[src/rtl/shifter_seq_n_if.sv]
// Handshake and data bundle between a producer and the shifter_seq_n sequential shifter.
`timescale 1ns/1ps
interface shifter_seq_n_if #(
   parameter int unsigned WIDTH = 8
);
   localparam int unsigned AW = $clog2(WIDTH);

   logic             start;
   logic [2:0]       op;
   logic [AW-1:0]    amt;
   logic [WIDTH-1:0] d;
   logic             ser_in;
   logic [WIDTH-1:0] q;
   logic             ser_out;
   logic             ready;
   logic             done;

   modport master (
      output start, op, amt, d, ser_in,
      input  q, ser_out, ready, done
   );

   modport slave (
      input  start, op, amt, d, ser_in,
      output q, ser_out, ready, done
   );
endinterface

[src/rtl/shifter_seq_n.sv]
// Multi-cycle shift/rotate register: loads a word on start, then applies one 1-bit step of the
// requested mode per clock until the count is exhausted, then pulses done for one cycle.
`timescale 1ns/1ps
module shifter_seq_n #(
   parameter int unsigned WIDTH = 8
) (
   input  logic           clk,
   input  logic           reset_n,
   shifter_seq_n_if.slave bus
);
   localparam int unsigned AW = $clog2(WIDTH);

   localparam logic [2:0] OpLoad = 3'b000;
   localparam logic [2:0] OpLsl  = 3'b001;
   localparam logic [2:0] OpLsr  = 3'b010;
   localparam logic [2:0] OpAsr  = 3'b011;
   localparam logic [2:0] OpRol  = 3'b100;
   localparam logic [2:0] OpRor  = 3'b101;
   localparam logic [2:0] OpSls  = 3'b110;
   localparam logic [2:0] OpSrs  = 3'b111;

   typedef enum logic [1:0] {StIdle, StShift, StDone} state_e;

   state_e           state_q;
   logic [WIDTH-1:0] q_q;
   logic             ser_out_q;
   logic [AW-1:0]    cnt_q;
   logic [2:0]       op_q;
   logic             ready_q;
   logic             done_q;

   logic [WIDTH-1:0] step_q;
   logic             step_out;

   // One 1-bit step of the latched mode; step_out is the bit leaving q.
   always_comb begin
      step_q   = q_q;
      step_out = ser_out_q;
      case (op_q)
         OpLsl: begin
            step_q   = {q_q[WIDTH-2:0], 1'b0};
            step_out = q_q[WIDTH-1];
         end
         OpLsr: begin
            step_q   = {1'b0, q_q[WIDTH-1:1]};
            step_out = q_q[0];
         end
         OpAsr: begin
            step_q   = {q_q[WIDTH-1], q_q[WIDTH-1:1]};
            step_out = q_q[0];
         end
         OpRol: begin
            step_q   = {q_q[WIDTH-2:0], q_q[WIDTH-1]};
            step_out = q_q[WIDTH-1];
         end
         OpRor: begin
            step_q   = {q_q[0], q_q[WIDTH-1:1]};
            step_out = q_q[0];
         end
         OpSls: begin
            step_q   = {q_q[WIDTH-2:0], bus.ser_in};
            step_out = q_q[WIDTH-1];
         end
         OpSrs: begin
            step_q   = {bus.ser_in, q_q[WIDTH-1:1]};
            step_out = q_q[0];
         end
         OpLoad: begin
            step_q   = q_q;
            step_out = ser_out_q;
         end
         default: begin
            step_q   = q_q;
            step_out = ser_out_q;
         end
      endcase
   end

   // ready/done are registered alongside the state so they mirror it without decode glitches.
   always_ff @(posedge clk or negedge reset_n) begin
      if (!reset_n) begin
         state_q   <= StIdle;
         q_q       <= '0;
         ser_out_q <= 1'b0;
         cnt_q     <= '0;
         op_q      <= OpLoad;
         ready_q   <= 1'b1;
         done_q    <= 1'b0;
      end else begin
         case (state_q)
            StShift: begin
               q_q       <= step_q;
               ser_out_q <= step_out;
               cnt_q     <= cnt_q - AW'(1);
               if (cnt_q == AW'(1)) begin
                  state_q <= StDone;
                  ready_q <= 1'b1;
                  done_q  <= 1'b1;
               end
            end
            default: begin
               if (bus.start) begin
                  q_q       <= bus.d;
                  op_q      <= bus.op;
                  cnt_q     <= bus.amt;
                  ser_out_q <= 1'b0;
                  if (bus.op == OpLoad || bus.amt == '0) begin
                     state_q <= StDone;
                     ready_q <= 1'b1;
                     done_q  <= 1'b1;
                  end else begin
                     state_q <= StShift;
                     ready_q <= 1'b0;
                     done_q  <= 1'b0;
                  end
               end else begin
                  state_q <= StIdle;
                  ready_q <= 1'b1;
                  done_q  <= 1'b0;
               end
            end
         endcase
      end
   end

   assign bus.q       = q_q;
   assign bus.ser_out = ser_out_q;
   assign bus.ready   = ready_q;
   assign bus.done    = done_q;

endmodule

[src/flat_wrapper.sv]
// flat-port wrapper written by rule: the top's interface ports become plain ports
module shifter_seq_n_flat 
#(
   parameter int unsigned WIDTH = 8
)
  (clk, reset_n, bus_start, bus_op, bus_amt, bus_d, bus_ser_in, bus_q, bus_ser_out, bus_ready, bus_done);
  shifter_seq_n_if #(.WIDTH(WIDTH)) bus_i ();
  input  logic clk;
  input  logic reset_n;
  input wire logic [$bits(bus_i.start)-1:0] bus_start;
  input wire logic [$bits(bus_i.op)-1:0] bus_op;
  input wire logic [$bits(bus_i.amt)-1:0] bus_amt;
  input wire logic [$bits(bus_i.d)-1:0] bus_d;
  input wire logic [$bits(bus_i.ser_in)-1:0] bus_ser_in;
  output wire logic [$bits(bus_i.q)-1:0] bus_q;
  output wire logic [$bits(bus_i.ser_out)-1:0] bus_ser_out;
  output wire logic [$bits(bus_i.ready)-1:0] bus_ready;
  output wire logic [$bits(bus_i.done)-1:0] bus_done;
  assign bus_i.start = bus_start;
  assign bus_i.op = bus_op;
  assign bus_i.amt = bus_amt;
  assign bus_i.d = bus_d;
  assign bus_i.ser_in = bus_ser_in;
  assign bus_q = bus_i.q;
  assign bus_ser_out = bus_i.ser_out;
  assign bus_ready = bus_i.ready;
  assign bus_done = bus_i.done;
  shifter_seq_n #(.WIDTH(WIDTH)) u_core (.clk(clk), .reset_n(reset_n), .bus(bus_i));
endmodule
[config.mk]
export PLATFORM = ihp-sg13g2
export DESIGN_NAME = shifter_seq_n_flat
export DESIGN_NICKNAME = d
export VERILOG_FILES = /design/src/rtl/shifter_seq_n_if.sv /design/src/rtl/shifter_seq_n.sv /design/src/flat_wrapper.sv
export SDC_FILE = /design/constraint.sdc
export NUM_CORES = 1
export LEC_CHECK = 0
export BUFFER_PORTS_ARGS = -buffer_cell sg13g2_buf_2
export CAP_MARGIN = 0
export CORE_AREA = 18 18 81 84
export DETAILED_ROUTE_END_ITERATION = 6
export DIE_AREA = 0 0 99 102
export PLACE_DENSITY = 0.76
export RECOVER_POWER = 100
export SETUP_SLACK_MARGIN = 0.2
export SKIP_CTS_REPAIR_TIMING = 1
export SLEW_MARGIN = 20
export SYNTH_ARGS = -nofsm -noshare
export SYNTH_HDL_FRONTEND = slang
export SYNTH_SLANG_ARGS = --single-unit
[constraint.sdc]
create_clock -name clk -period 1.2 [get_ports clk]
set_input_delay 0.18 -clock clk [delete_from_list [all_inputs] [get_ports clk]]
set_output_delay 0.18 -clock clk [all_outputs]
set_load 0.01 [all_outputs]
---- Word level (Yosys, flattened, before mapping) ----
Index checks and enable logic that the tools add are counted.
word-level totals
  bits in registers ....................... 19
  input bits .............................. 18
  logic and storage cells ................. 50
  output and inout port bits .............. 11
operators by class
  muxes and demuxes ....................... 18
  $add $sub $neg .......................... 1
  reduce and logical (&&, ||, !) cells .... 10
  equal/unequal tests ..................... 12
  bitwise gates (word level) .............. 1
operators by type and width
  operator                                                             number
  8-bit case mux with 7 select lines                                   1
  8-bit 2-to-1 mux                                                     2
  3-bit == test (second input constant)                                4
  3-bit zero test                                                      3
  1-bit 2-to-1 mux                                                     8
  2-bit 2-to-1 mux                                                     4
  3-bit by 1-bit == test with 1-bit output (second input constant)     2
  3-bit by 2-bit == test with 1-bit output (second input constant)     2
  3-bit 2-to-1 mux                                                     2
  2-bit != test (second input constant)                                2
  2-bit AND reduction                                                  2
  4-bit OR reduction                                                   1
  3-bit AND reduction                                                  1
  3-bit OR reduction                                                   1
  3-bit by 1-bit subtractor with 3-bit output (second input constant)  1
  2-bit by 1-bit == test with 1-bit output (second input constant)     1
  2-bit by 1-bit != test with 1-bit output (second input constant)     1
  1-bit case mux with 2 select lines                                   1
  2-bit nonzero test                                                   1
  1-bit logical OR                                                     1
  1-bit inverter                                                       1

---- Logic depth before layout (Yosys ltp) ----
Gate-level depths: netlist (run 1).
  word-level depth ........................ 5
  depth in mapped cells ................... 6
  gate-level depth less buffers ........... 4

---- Worst setup path after synthesis (run 1) ----
OpenSTA, ideal clock, no wires.
  kind .................................... flip-flop to flip-flop
  from .................................... register u_core.bus.done (netlist name)
  to ...................................... register u_core.q_q[2], in the netlist u_core.bus.q[2]
  clock period less this slack ............ 0.934 ns
  arrival time ............................ 0.812 ns
  setup time .............................. 0.122 ns
  cell stages (with the launch flop) ...... 6
  path buffers ............................ 1
  setup slack ............................. 0.266 ns
  data required time ...................... 1.078 ns
  cells stage by stage .................... dfrbpq_1 nand2b_2 and2_2 buf_8 mux2_1 mux2_1
RTL lines
  element               RTL line              RTL
  end signal, assigned  shifter_seq_n.sv:92   q_q <= step_q;
  end signal, assigned  shifter_seq_n.sv:103  q_q <= bus.d;
  end, declared         shifter_seq_n.sv:25   logic [WIDTH-1:0] q_q;

---- Final worst setup path (run 1) ----
  from .................................... register u_core.op_q[0]
  to ...................................... register u_core.q_q[6], in the netlist u_core.bus.q[6]
on the way
  word-level cells in the longest chain between the ends .. 3
  elaborated cells on any way between the ends .. 12
  those cells by class .................... eq/ne: 8; mux: 2; reduce/logical: 2
ends and longest elaborated chain
  element                                                                 RTL line              RTL
  start, declared                                                         shifter_seq_n.sv:28   logic [2:0] op_q;
  start signal, assigned                                                  shifter_seq_n.sv:86   op_q <= OpLoad;
  start signal, assigned                                                  shifter_seq_n.sv:104  op_q <= bus.op;
  3-bit by 1-bit == test with 1-bit output, or another cell as far along  shifter_seq_n.sv:39   case (op_q)
  8-bit case mux with 7 select lines or 2-bit != test (tied branches)     n/a
  8-bit 2-to-1 mux or 2-bit AND reduction (tied branches)                 n/a
Several ways; a longest one is shown, not always the timed one.
A chain may end at the register's enable or synchronous reset.

==> impl_results.md, run 1 <==
- DR WL/cell: roughly 26 µm
- Yosys warns: 1
- Critical path type: register to register
- Initial Util: 49.14%
- Synth unique cells: 21
- Hold Path Origin: bus_op[2]
- Die width: about 99 µm
- Clk root buf: buf_2
- Number of max-cap violations: 0
- Crit path required time: 1.28 ns
- DRT Pass-1 Iters: 4
- Synth top area share: approximately 45%
- Clk slew on worst S/H paths: around 0.060 ns
- N_diodes: 0
- Pleak: 119.4 nW
- Largest net degree at the start of global routing: 9
- Gp weighted congestion: 0.5180
- CTS tree: done
- Mapped Avg Cell Area: 18.95 µm²
- Register bit total from synthesis: 18
- Min-delay worst type: input pin to register
- Vias in the first global route: just over 900
- Remaining Overflow, GRT: 0
- Syn Nets: ~120
- Share of cells above drive strength 1: between 20% and 30%
- Die Y: between 100 and 150 µm
- TNS Setup: 0 ns
- Hold Violations, Final: 0
- Crit-path max FO: 6
- IO buf count: 28
- Seq/Total Area, Yosys: about 45%
- Max Freq: 0.9773 GHz
- Mapped Cells: about 100
- Peak VDD IR: between 7000 and 8000 µV
- Clock Latency Late Sink: 0.20 ns
- H-tree levels: 2
- DPL Wire Length: between 2000 and 3000 µm
- First-pass GRT wire length: between 5000 and 6000 µm
- Initial antenna violation count: 0
- CTS Buf Count: 5
- Power per cell area: around 1300 mW/mm²
- Die area: around 0.01 mm²
- Post-route minimum period: 1.023 ns
- Area leader, netlist: dfrbpq_1
- Post-Syn Area: 0.001970 mm²
- Cells after DPL: ~140
- Slew Viols, Final: 0
- Worst slew margin relative to its limit: 91.00%
- Layout Cells excl Fill: between 100 and 150
- R2r startpoint: u_core.op_q[0]
- Rows: 17
- Unrepaired setup endpoints after global routing: no
- Via count: 868
- Post-Route Skew: around 0.005 ns
- TAP cells: 0
- Via/cell ratio: about 6
- Top post-synthesis cells by area: dfrbpq_1 45%, mux2_1 22%, o21ai_1 6.0%, mux2_2 4.1%, nand2_1 2.9%
- Worst Setup SP: u_core.op_q[0]
- Post-synth top flop: dfrbpq_1
- Total global-route track usage: about 5.5%
- Crit. End Element: register
- Drt drc: 0
- Worst Path Arrival: roughly 1.1 ns
- DRT iter0 DRCs: 60
- Slew @ Worst Pin: roughly 0.23 ns
- DRT antenna net count: 0
- Run status: finished clean
- Area of the core: around 0.0040 mm²
- Final setup violation count: 0
- Fin crit share: approximately 85%
- Top-count cell post-synth: mux2_1
- Final net count: roughly 160
- CTS Buffer Depth: 2
- Most frequent cells after synthesis: 24 x mux2_1, 18 x dfrbpq_1, 13 x o21ai_1, 8 x nand2_1, 5 x nor2_1
- Routed WL: 3658 µm
- Top-level I/O count: 29
- Clk sinks: 18
- Layout area overhead: 15.01%
- Max-fanout violation count: 0
- CP Launch Type: register
[sequential cells by signal, indices dropped and copies added (netlist names)]
| register | cells |
|---|---|
| u_core.bus.done | 1 |
| u_core.cnt_q | 3 |
| u_core.op_q | 3 |
| u_core.bus.ready | 1 |
| u_core.state_q | 1 |
| u_core.bus.q | 8 |
| u_core.bus.ser_out | 1 |
[area by class of cell]
type                            count  area, µm²
Inverter                            3      16.33
Clock buffer                        5      45.36
Sequential cell                    18      885.4
Clock inverter                      2      10.89
Multi-Input combinational cell     78      992.5
Timing Repair Buffer               37      315.7
Fill cell                         237       1744
[layout by cell type, fill, tap and decap left out, types with 2 or more instances in the layout]
master	count
nor3_1	4
nor2_1	5
a21oi_1	2
o21ai_1	13
buf_1	19
dfrbpq_2	2
nand2_1	8
mux2_2	4
mux2_1	24
nor2b_2	2
dfrbpq_1	16
nor2b_1	4
buf_2	22
a221oi_1	2
or3_1	2
inv_1	5
nand2b_1	3
[worst max-delay path, stage by stage, from the launching register on]
cell and delay, ns:
dfrbpq_2 0.21, nor2b_2 0.10, o21ai_1 0.10, buf_1 0.18, mux2_1 0.20, mux2_1 0.11
[cells by family (layout without fill, tap and decap cells)]
logic type             count (synthesis)  after routing  synth area share [%]
flip-flops                            18             18                 44.75
buffers and inverters                  8             47                 5.433
multiplexers                          28             28                 26.15
AO/OA/AOI/OAI                         18             18                 8.930
AND/OR/NAND/NOR                       32             32                 14.73
[worst paths after layout]
kind,to,cells after the start,slack (ns)
worst max-delay path,u_core.bus.q[6],5,0.18
worst min-delay path,u_core.op_q[2],2,0.19
worst max register to register,u_core.bus.q[6],5,0.18
worst min register to register,u_core.bus.ser_out,2,0.31
max in group asynchronous,u_core.bus.q[4],2,0.62
min in group asynchronous,u_core.cnt_q[2],1,0.28
[where the power goes]
part           total [mW]  switching, mW  internal [mW]
Sequential           1.43          0.188           1.24
Combinational        1.36          0.556          0.808
Clock               0.221          0.133         0.0877
Total                3.02          0.877           2.14
[metrics by stage]
stage / worst slack [ns] / instance area [µm²] / hold slack (ns) / utilization (%) / power [mW]
2_1_floorplan: 0.2665 / 1970 / 0.2721 / - / 2.519
4_1_cts: 0.1259 / 2250 / 0.1812 / 56.11 / 3.011
6_report: 0.1768 / 2266 / 0.1871 / 56.52 / 3.017
5_1_grt: 0.1085 / 2266 / 0.1624 / 56.52 / 3.236
3_3_place_gp: 0.1657 / 2194 / 0.2873 / 54.71 / 2.744
3_5_place_dp: 0.1461 / 2194 / 0.2891 / 54.71 / 2.789
[layer usage]
metal | part of all wire (%) | GRT usage (%) | routed length [µm] | vias up
Metal1 | - | - | - | 461
Metal2 | 53 | 14.43 | 1931 | 389
Metal3 | 45 | 8.324 | 1633 | 18
Metal4 | 2.5 | 0 | 93 | 0
Metal5 | 0 | 0 | 0 | -
Note: power is estimated with default switching activity, not from simulation.
==> inputs of run 2 (changes only) <==
- RECOVER_POWER: 100 -> 25
==> run 2 against run 1 <==
  * Register-to-register slack better by 0.05 ns
  * Count of clock-buffer cells in the layout stayed put
  * Combinational power is 4% higher
  * Power is 2.1% higher
  * Worst hold slack better by 0.0015 ns
  * Clock skew is 0.00069 ns lower
  * Core utilization is 0.72 points higher
  * Final cell count stayed put
==> impl_results.md, run 2 (same netlist as run 1, synthesis figures left out) <==
- CTS Buf Count: 5
- Clk sinks: 18
- First-pass GRT wire length: 5940 µm
- Clk root buf: buf_2
- Post-Route Skew: between 0.004 and 0.005 ns
- CP Cell Sequence: nor2b_2 -> o21ai_1 -> buf_2 -> mux2_1 -> mux2_1
- Power per cell area: 1342 mW/mm²
- DRT antenna net count: 0
- Pleak: roughly 120 nW
- Drt drc: 0
- Slew @ Worst Pin: between 0.2 and 0.25 ns
- Unrepaired setup endpoints after global routing: no
- Top routing layer in use: Metal4
- Routed WL: about 3700 µm
- Slowest cell delay on critical path: 0.21 ns
- Most common cell after layout, fill and taps aside: buf_2
- Die Y: approximately 100 µm
- Hold Violations, Final: 0
- Peak VDD IR: between 7000 and 8000 µV
- Worst slew margin relative to its limit: between 90% and 100%
- Rows: 17
- Final net count: 161
- DRT Pass-1 Iters: 4
- Max FFs per register: 8
- Crit. End Element: register
- Largest net degree at the start of global routing: 9
- Top-level I/O count: 29
- Total global-route track usage: between 5 and 6%
- DPL Wire Length: 2889 µm
- Clk slew on worst S/H paths: ~0.060 ns
- Critical path type: register to register
- Die width: a little under 100 µm
- Post-route minimum period: between 0.9 and 1 ns
- Initial Util: 49.14%
- Critical-path top delay cell: dfrbpq_2
- Clock Latency Late Sink: 0.19 ns
- Final setup violation count: 0
- TNS Setup: 0 ns
- Die area: roughly 0.010 mm²
- TAP cells: 0
- CP Launch Type: register
- Share of cells above drive strength 1: a little over a third
- Crit-path max FO: 6
- Most frequent cells in the layout: 37 x buf_2, 24 x mux2_1, 16 x dfrbpq_1
- Metal3 WL: 1626 µm
- Crit path required time: between 1 and 1.5 ns
- Fin crit share: between 80% and 90%
- Cells after DPL: 135
- N_diodes: 0
- DRT iter0 DRCs: 80
- Vias in the first global route: 918
- Number of max-cap violations: 0
- Wire length on Metal4: 93 µm
- Layout Cells excl Fill: around 140
- DR WL/cell: 25.64 µm
- Worst Path Arrival: between 1 and 1.5 ns
- Via/cell ratio: just over 6
- Remaining Overflow, GRT: 0
- Area of the core: about 0.004 mm²
- Max Freq: 1.029 GHz
- Layout area overhead: 16.48%
- Initial antenna violation count: 0
- Most used cell, CP: mux2_1
- IO buf count: 28
- Run status: finished clean
- Largest delay share family, worst path: multiplexers
- H-tree levels: 2
- Max-fanout violation count: 0
- Gp weighted congestion: around 0.52
- Via count: 870
- Worst Path Buf+Inv: 1
- Slew Viols, Final: 0
- Min-delay worst type: input pin to register
- CTS Buffer Depth: 2
- Metal2 WL: between 1500 and 2000 µm
- CTS tree: done
[run 2: power by group]
group / switching [mW] / internal (mW)
logic: 0.559 / 0.861
registers: 0.195 / 1.24
clock network: 0.133 / 0.0877
[run 2: cell type report]
| cell class | count | area, µm² |
|---|---|---|
| Multi-Input combinational cell | 78 | 994.3 |
| Timing Repair Buffer | 37 | 342.9 |
| Clock inverter | 2 | 10.89 |
| Fill cell | 227 | 1715 |
| Inverter | 3 | 16.33 |
| Sequential cell | 18 | 885.4 |
| Clock buffer | 5 | 45.36 |
[run 2: final timing paths]
check,start,end,slack [ns],depth (start not counted)
min,bus_op[2],u_core.op_q[2],0.19,2
max reg2reg,u_core.op_q[0],u_core.bus.q[6],0.23,5
max,u_core.op_q[0],u_core.bus.q[6],0.23,5
min reg2reg,u_core.bus.ready,u_core.bus.ready,0.31,2
max in group asynchronous,reset_n,u_core.bus.q[4],0.62,2
min in group asynchronous,reset_n,u_core.cnt_q[2],0.28,1
[run 2: worst reg2reg max path, stage delays in order (launching register included)]
cell and delay [ns]:
dfrbpq_2 0.21, nor2b_2 0.10, o21ai_1 0.10, buf_2 0.15, mux2_1 0.18, mux2_1 0.11
[run 2: metal layers]
metal / global-route usage, % / vias up
Metal1: - / 463
Metal2: 14.43 / 389
Metal3: 8.324 / 18
Metal4: 0 / 0
Metal5: 0 / -
[run 2: stage by stage]
stage	worst slack (ns)	total power [mW]	util, %	hold slack (ns)	instance area, µm²
6_report	0.2286	3.079	57.24	0.1886	2295
4_1_cts	0.1259	3.011	56.11	0.1812	2250
5_1_grt	0.1727	3.293	57.24	0.1624	2295
2_1_floorplan	0.2665	2.519	-	0.2721	1970
3_3_place_gp	0.1657	2.744	54.71	0.2873	2194
3_5_place_dp	0.1461	2.789	54.71	0.2891	2194
==> inputs of run 3 (changes only) <==
- ABC_AREA: default -> 1
- CORE_AREA: 18 18 81 84 -> default
- CORE_UTILIZATION: default -> 48
- DIE_AREA: 0 0 99 102 -> default
- clock period: 1.2 -> 0.88 ns (I/O delays scaled with it)
==> run 3 against run 2 <==
  * The flow now finishes with violations (negative setup slack)
  * Critical path depth is 3 higher
  * Via count is 35% higher
  * Clock power is 47% higher
  * Worst setup slack worse by 0.26 ns
  * Combinational power is 64% higher
  * Die area is 4.1% lower
  * Power is 50% higher
  * First-iteration DRC count is 33% higher
  * Worst hold slack worse by 0.085 ns
  * Largest cell class unchanged
  * Highest routed layer unchanged
==> impl_results.md, run 3 <==
- Post-Syn Area: roughly 0.0019 mm²
- Share of cells above drive strength 1: 42.79%
- DPL Wire Length: approximately 3300 µm
- Initial antenna violation count: 0
- Max-fanout violation count: 0
- Peak VDD IR: between 10000 and 15000 µV
- Critical-path top delay cell: dfrbpq_2
- Number of max-cap violations: 0
- Critical path type: register to register
- CTS Buf Count: 5
- CTS Buffer Depth: 2
- Multiplexer share of the synthesized area: 0%
- Wire length on Metal4: 109 µm
- Remaining Overflow, GRT: 0
- CTS tree: done
- Slowest cell delay on critical path: around 0.20 ns
- DRT iter0 DRCs: about 110
- Die area: slightly below 0.01 mm²
- Dpl ws: -0.02129 ns
- Worst slew margin relative to its limit: 90.68%
- Post-synthesis compound-gate area fraction: around 12%
- Failing checks: negative setup slack
- Clk slew on worst S/H paths: 0.06 ns
- Top post-synthesis cells by area: dfrbpq_1 46%, nand2_1 9.8%, nor2_1 7.1%, o21ai_1 5.2%, a21oi_1 4.7%
- Most frequent cells in the layout: 38 x buf_2, 24 x buf_1, 23 x nand2_1
- CP Cell Sequence: nand2b_2 -> buf_8 -> inv_8 -> nand2_2 -> nand2_2 -> buf_2 -> nor2_2 -> a21oi_1
- Crit path required time: between 0.9 and 1 ns
- Pleak: around 87 nW
- Mapped Avg Cell Area: about 14 µm²
- Total global-route track usage: about 6.4%
- Synth unique cells: 18
- Most frequent cells after synthesis: 26 x nand2_1, 19 x nor2_1, 18 x dfrbpq_1, 13 x inv_1, 11 x o21ai_1
- Run status: finished with violations
- Worst Path Arrival: just under 1 ns
- Slack of the critical path: -0.02978 ns
- Post-synth top flop: dfrbpq_1
- Metal3 WL: between 1500 and 2000 µm
- Via/cell ratio: between 5 and 6
- DRT antenna net count: 0
- Seq/Total Area, Yosys: 45.68%
- Simple-gate share of the synthesized area: roughly a third
- Final net count: 225
- Yosys warns: 1
- Rows: 16
- Area of the core: ~0.0038 mm²
- Via count: 1172
- Layout area overhead: 37.03%
- Largest net degree at the start of global routing: 9
- TAP cells: 0
- Clock Latency Late Sink: 0.19 ns
- Syn Nets: approximately 160
- Clk sinks: 18
- Most used cell, CP: nand2_2
- Slew Viols, Final: 0
- Fin crit share: 103.4%
- H-tree levels: 2
- Routed WL: approximately 4400 µm
- Hold Violations, Final: 0
- Crit. End Element: register
- Final Cell Area: between 0.002 and 0.003 mm²
- Die Y: between 90 and 100 µm
- Gp weighted congestion: ~0.50
- Xor/xnor share of the synthesized area: less than 1%
- IO buf count: 28
- Power per cell area: 1748 mW/mm²
- Slew @ Worst Pin: around 0.23 ns
- Largest family of logic cells by synthesized area: simple AND/OR/NAND/NOR gates
- First-pass GRT wire length: between 6000 and 7000 µm
- Max Freq: approximately 1.1 GHz
- DRT Pass-1 Iters: 4
- Mapped Cells: approximately 140
- Die width: between 90 and 100 µm
- Max FFs per register: 8
- CP Launch Type: register
- Metal2 WL: approximately 2500 µm
- Clk root buf: buf_2
- Dpl cell area: ~0.0023 mm²
- Min-delay worst type: input pin to register
- Synth top area share: 45.68%
- Post-route minimum period: between 0.9 and 1 ns
- Top-level I/O count: 29
- Top-count cell post-synth: nand2_1
- Most common cell after layout, fill and taps aside: buf_2
- Drt drc: 0
- Vias in the first global route: around 1100
- Crit-path max FO: 6
- N_diodes: 0
- Post-Route Skew: about 0.0073 ns
- Area leader, netlist: dfrbpq_1
- Unrepaired setup endpoints after global routing: yes
- Final setup violation count: 6
- Initial Util: between 50% and 60%
- Register bit total from synthesis: 18
- DR WL/cell: about 21 µm
run 3: cell count changes in the layout (fill, tap and decap cells not counted), moves of 6 or more:
cell      delta
dfrbpq_2     +9
buf_1       +20
inv_1        +8
dfrbpq_1     -9
nand2_1     +15
nor2_2      +11
nand2_2     +10
mux2_1      -24
nand3_1     +10
a21oi_2      +6
run 3: cells by family after synthesis:
logic type,Yosys count
AO/OA/AOI/OAI,24
XOR/XNOR,1
flip-flops,18
buffers and inverters,17
AND/OR/NAND/NOR,81
run 3: power breakdown:
group          switching [mW]  total, mW  internal, mW
Clock                   0.190      0.323         0.133
Sequential              0.238       1.97          1.73
Combinational            1.27       2.33          1.06
run 3: area by class of cell:
type / instances / area [µm²]
fillers: 201 / 1158
multi-input cells: 106 / 1016
flip-flops and latches: 18 / 901.8
repair buffers: 62 / 571.5
inverters: 14 / 92.53
clock buffers: 6 / 52.62
clock inverters: 2 / 10.89
run 3: worst paths after layout:
path                                    startpoint                 end  slack, ns  depth (start not counted)
worst max register to register     u_core.bus.done     u_core.bus.q[3]      -0.03                          8
max in group asynchronous                  reset_n  u_core.bus.ser_out       0.42                          2
min in group asynchronous                  reset_n     u_core.cnt_q[0]       0.16                          1
worst min register to register  u_core.bus.ser_out  u_core.bus.ser_out       0.32                          2
worst max-delay path               u_core.bus.done     u_core.bus.q[3]      -0.03                          8
worst min-delay path                     bus_op[0]      u_core.op_q[0]       0.10                          3
run 3: critical path, delay by kind of cell, from the launching register on:
family | cells | cell delay [ns]
simple gates | 4 | 0.29
compound gates | 1 | 0.07
flops | 1 | 0.20
buf+inv | 3 | 0.23
run 3: through the flow:
stage                     util, %  setup TNS [ns]  total power, mW  cells  hold WS [ns]
after floorplan                 -        -0.01679            3.152    141        0.2290
after global placement      61.50               0            3.777    186        0.2818
after detailed placement    61.50        -0.07728            3.842    186        0.2975
after CTS                   63.17         -0.2228            4.166    194       0.09475
after global routing        69.56         -0.6131            4.955    208       0.09242
final                       69.56        -0.09674            4.623    208        0.1031
run 3: layer usage:
metal / share of wire [%] / GRT usage (%)
Metal2: 56 / 16.65
Metal3: 41 / 9.742
Metal4: 2.5 / 0
Metal5: 0 / 0
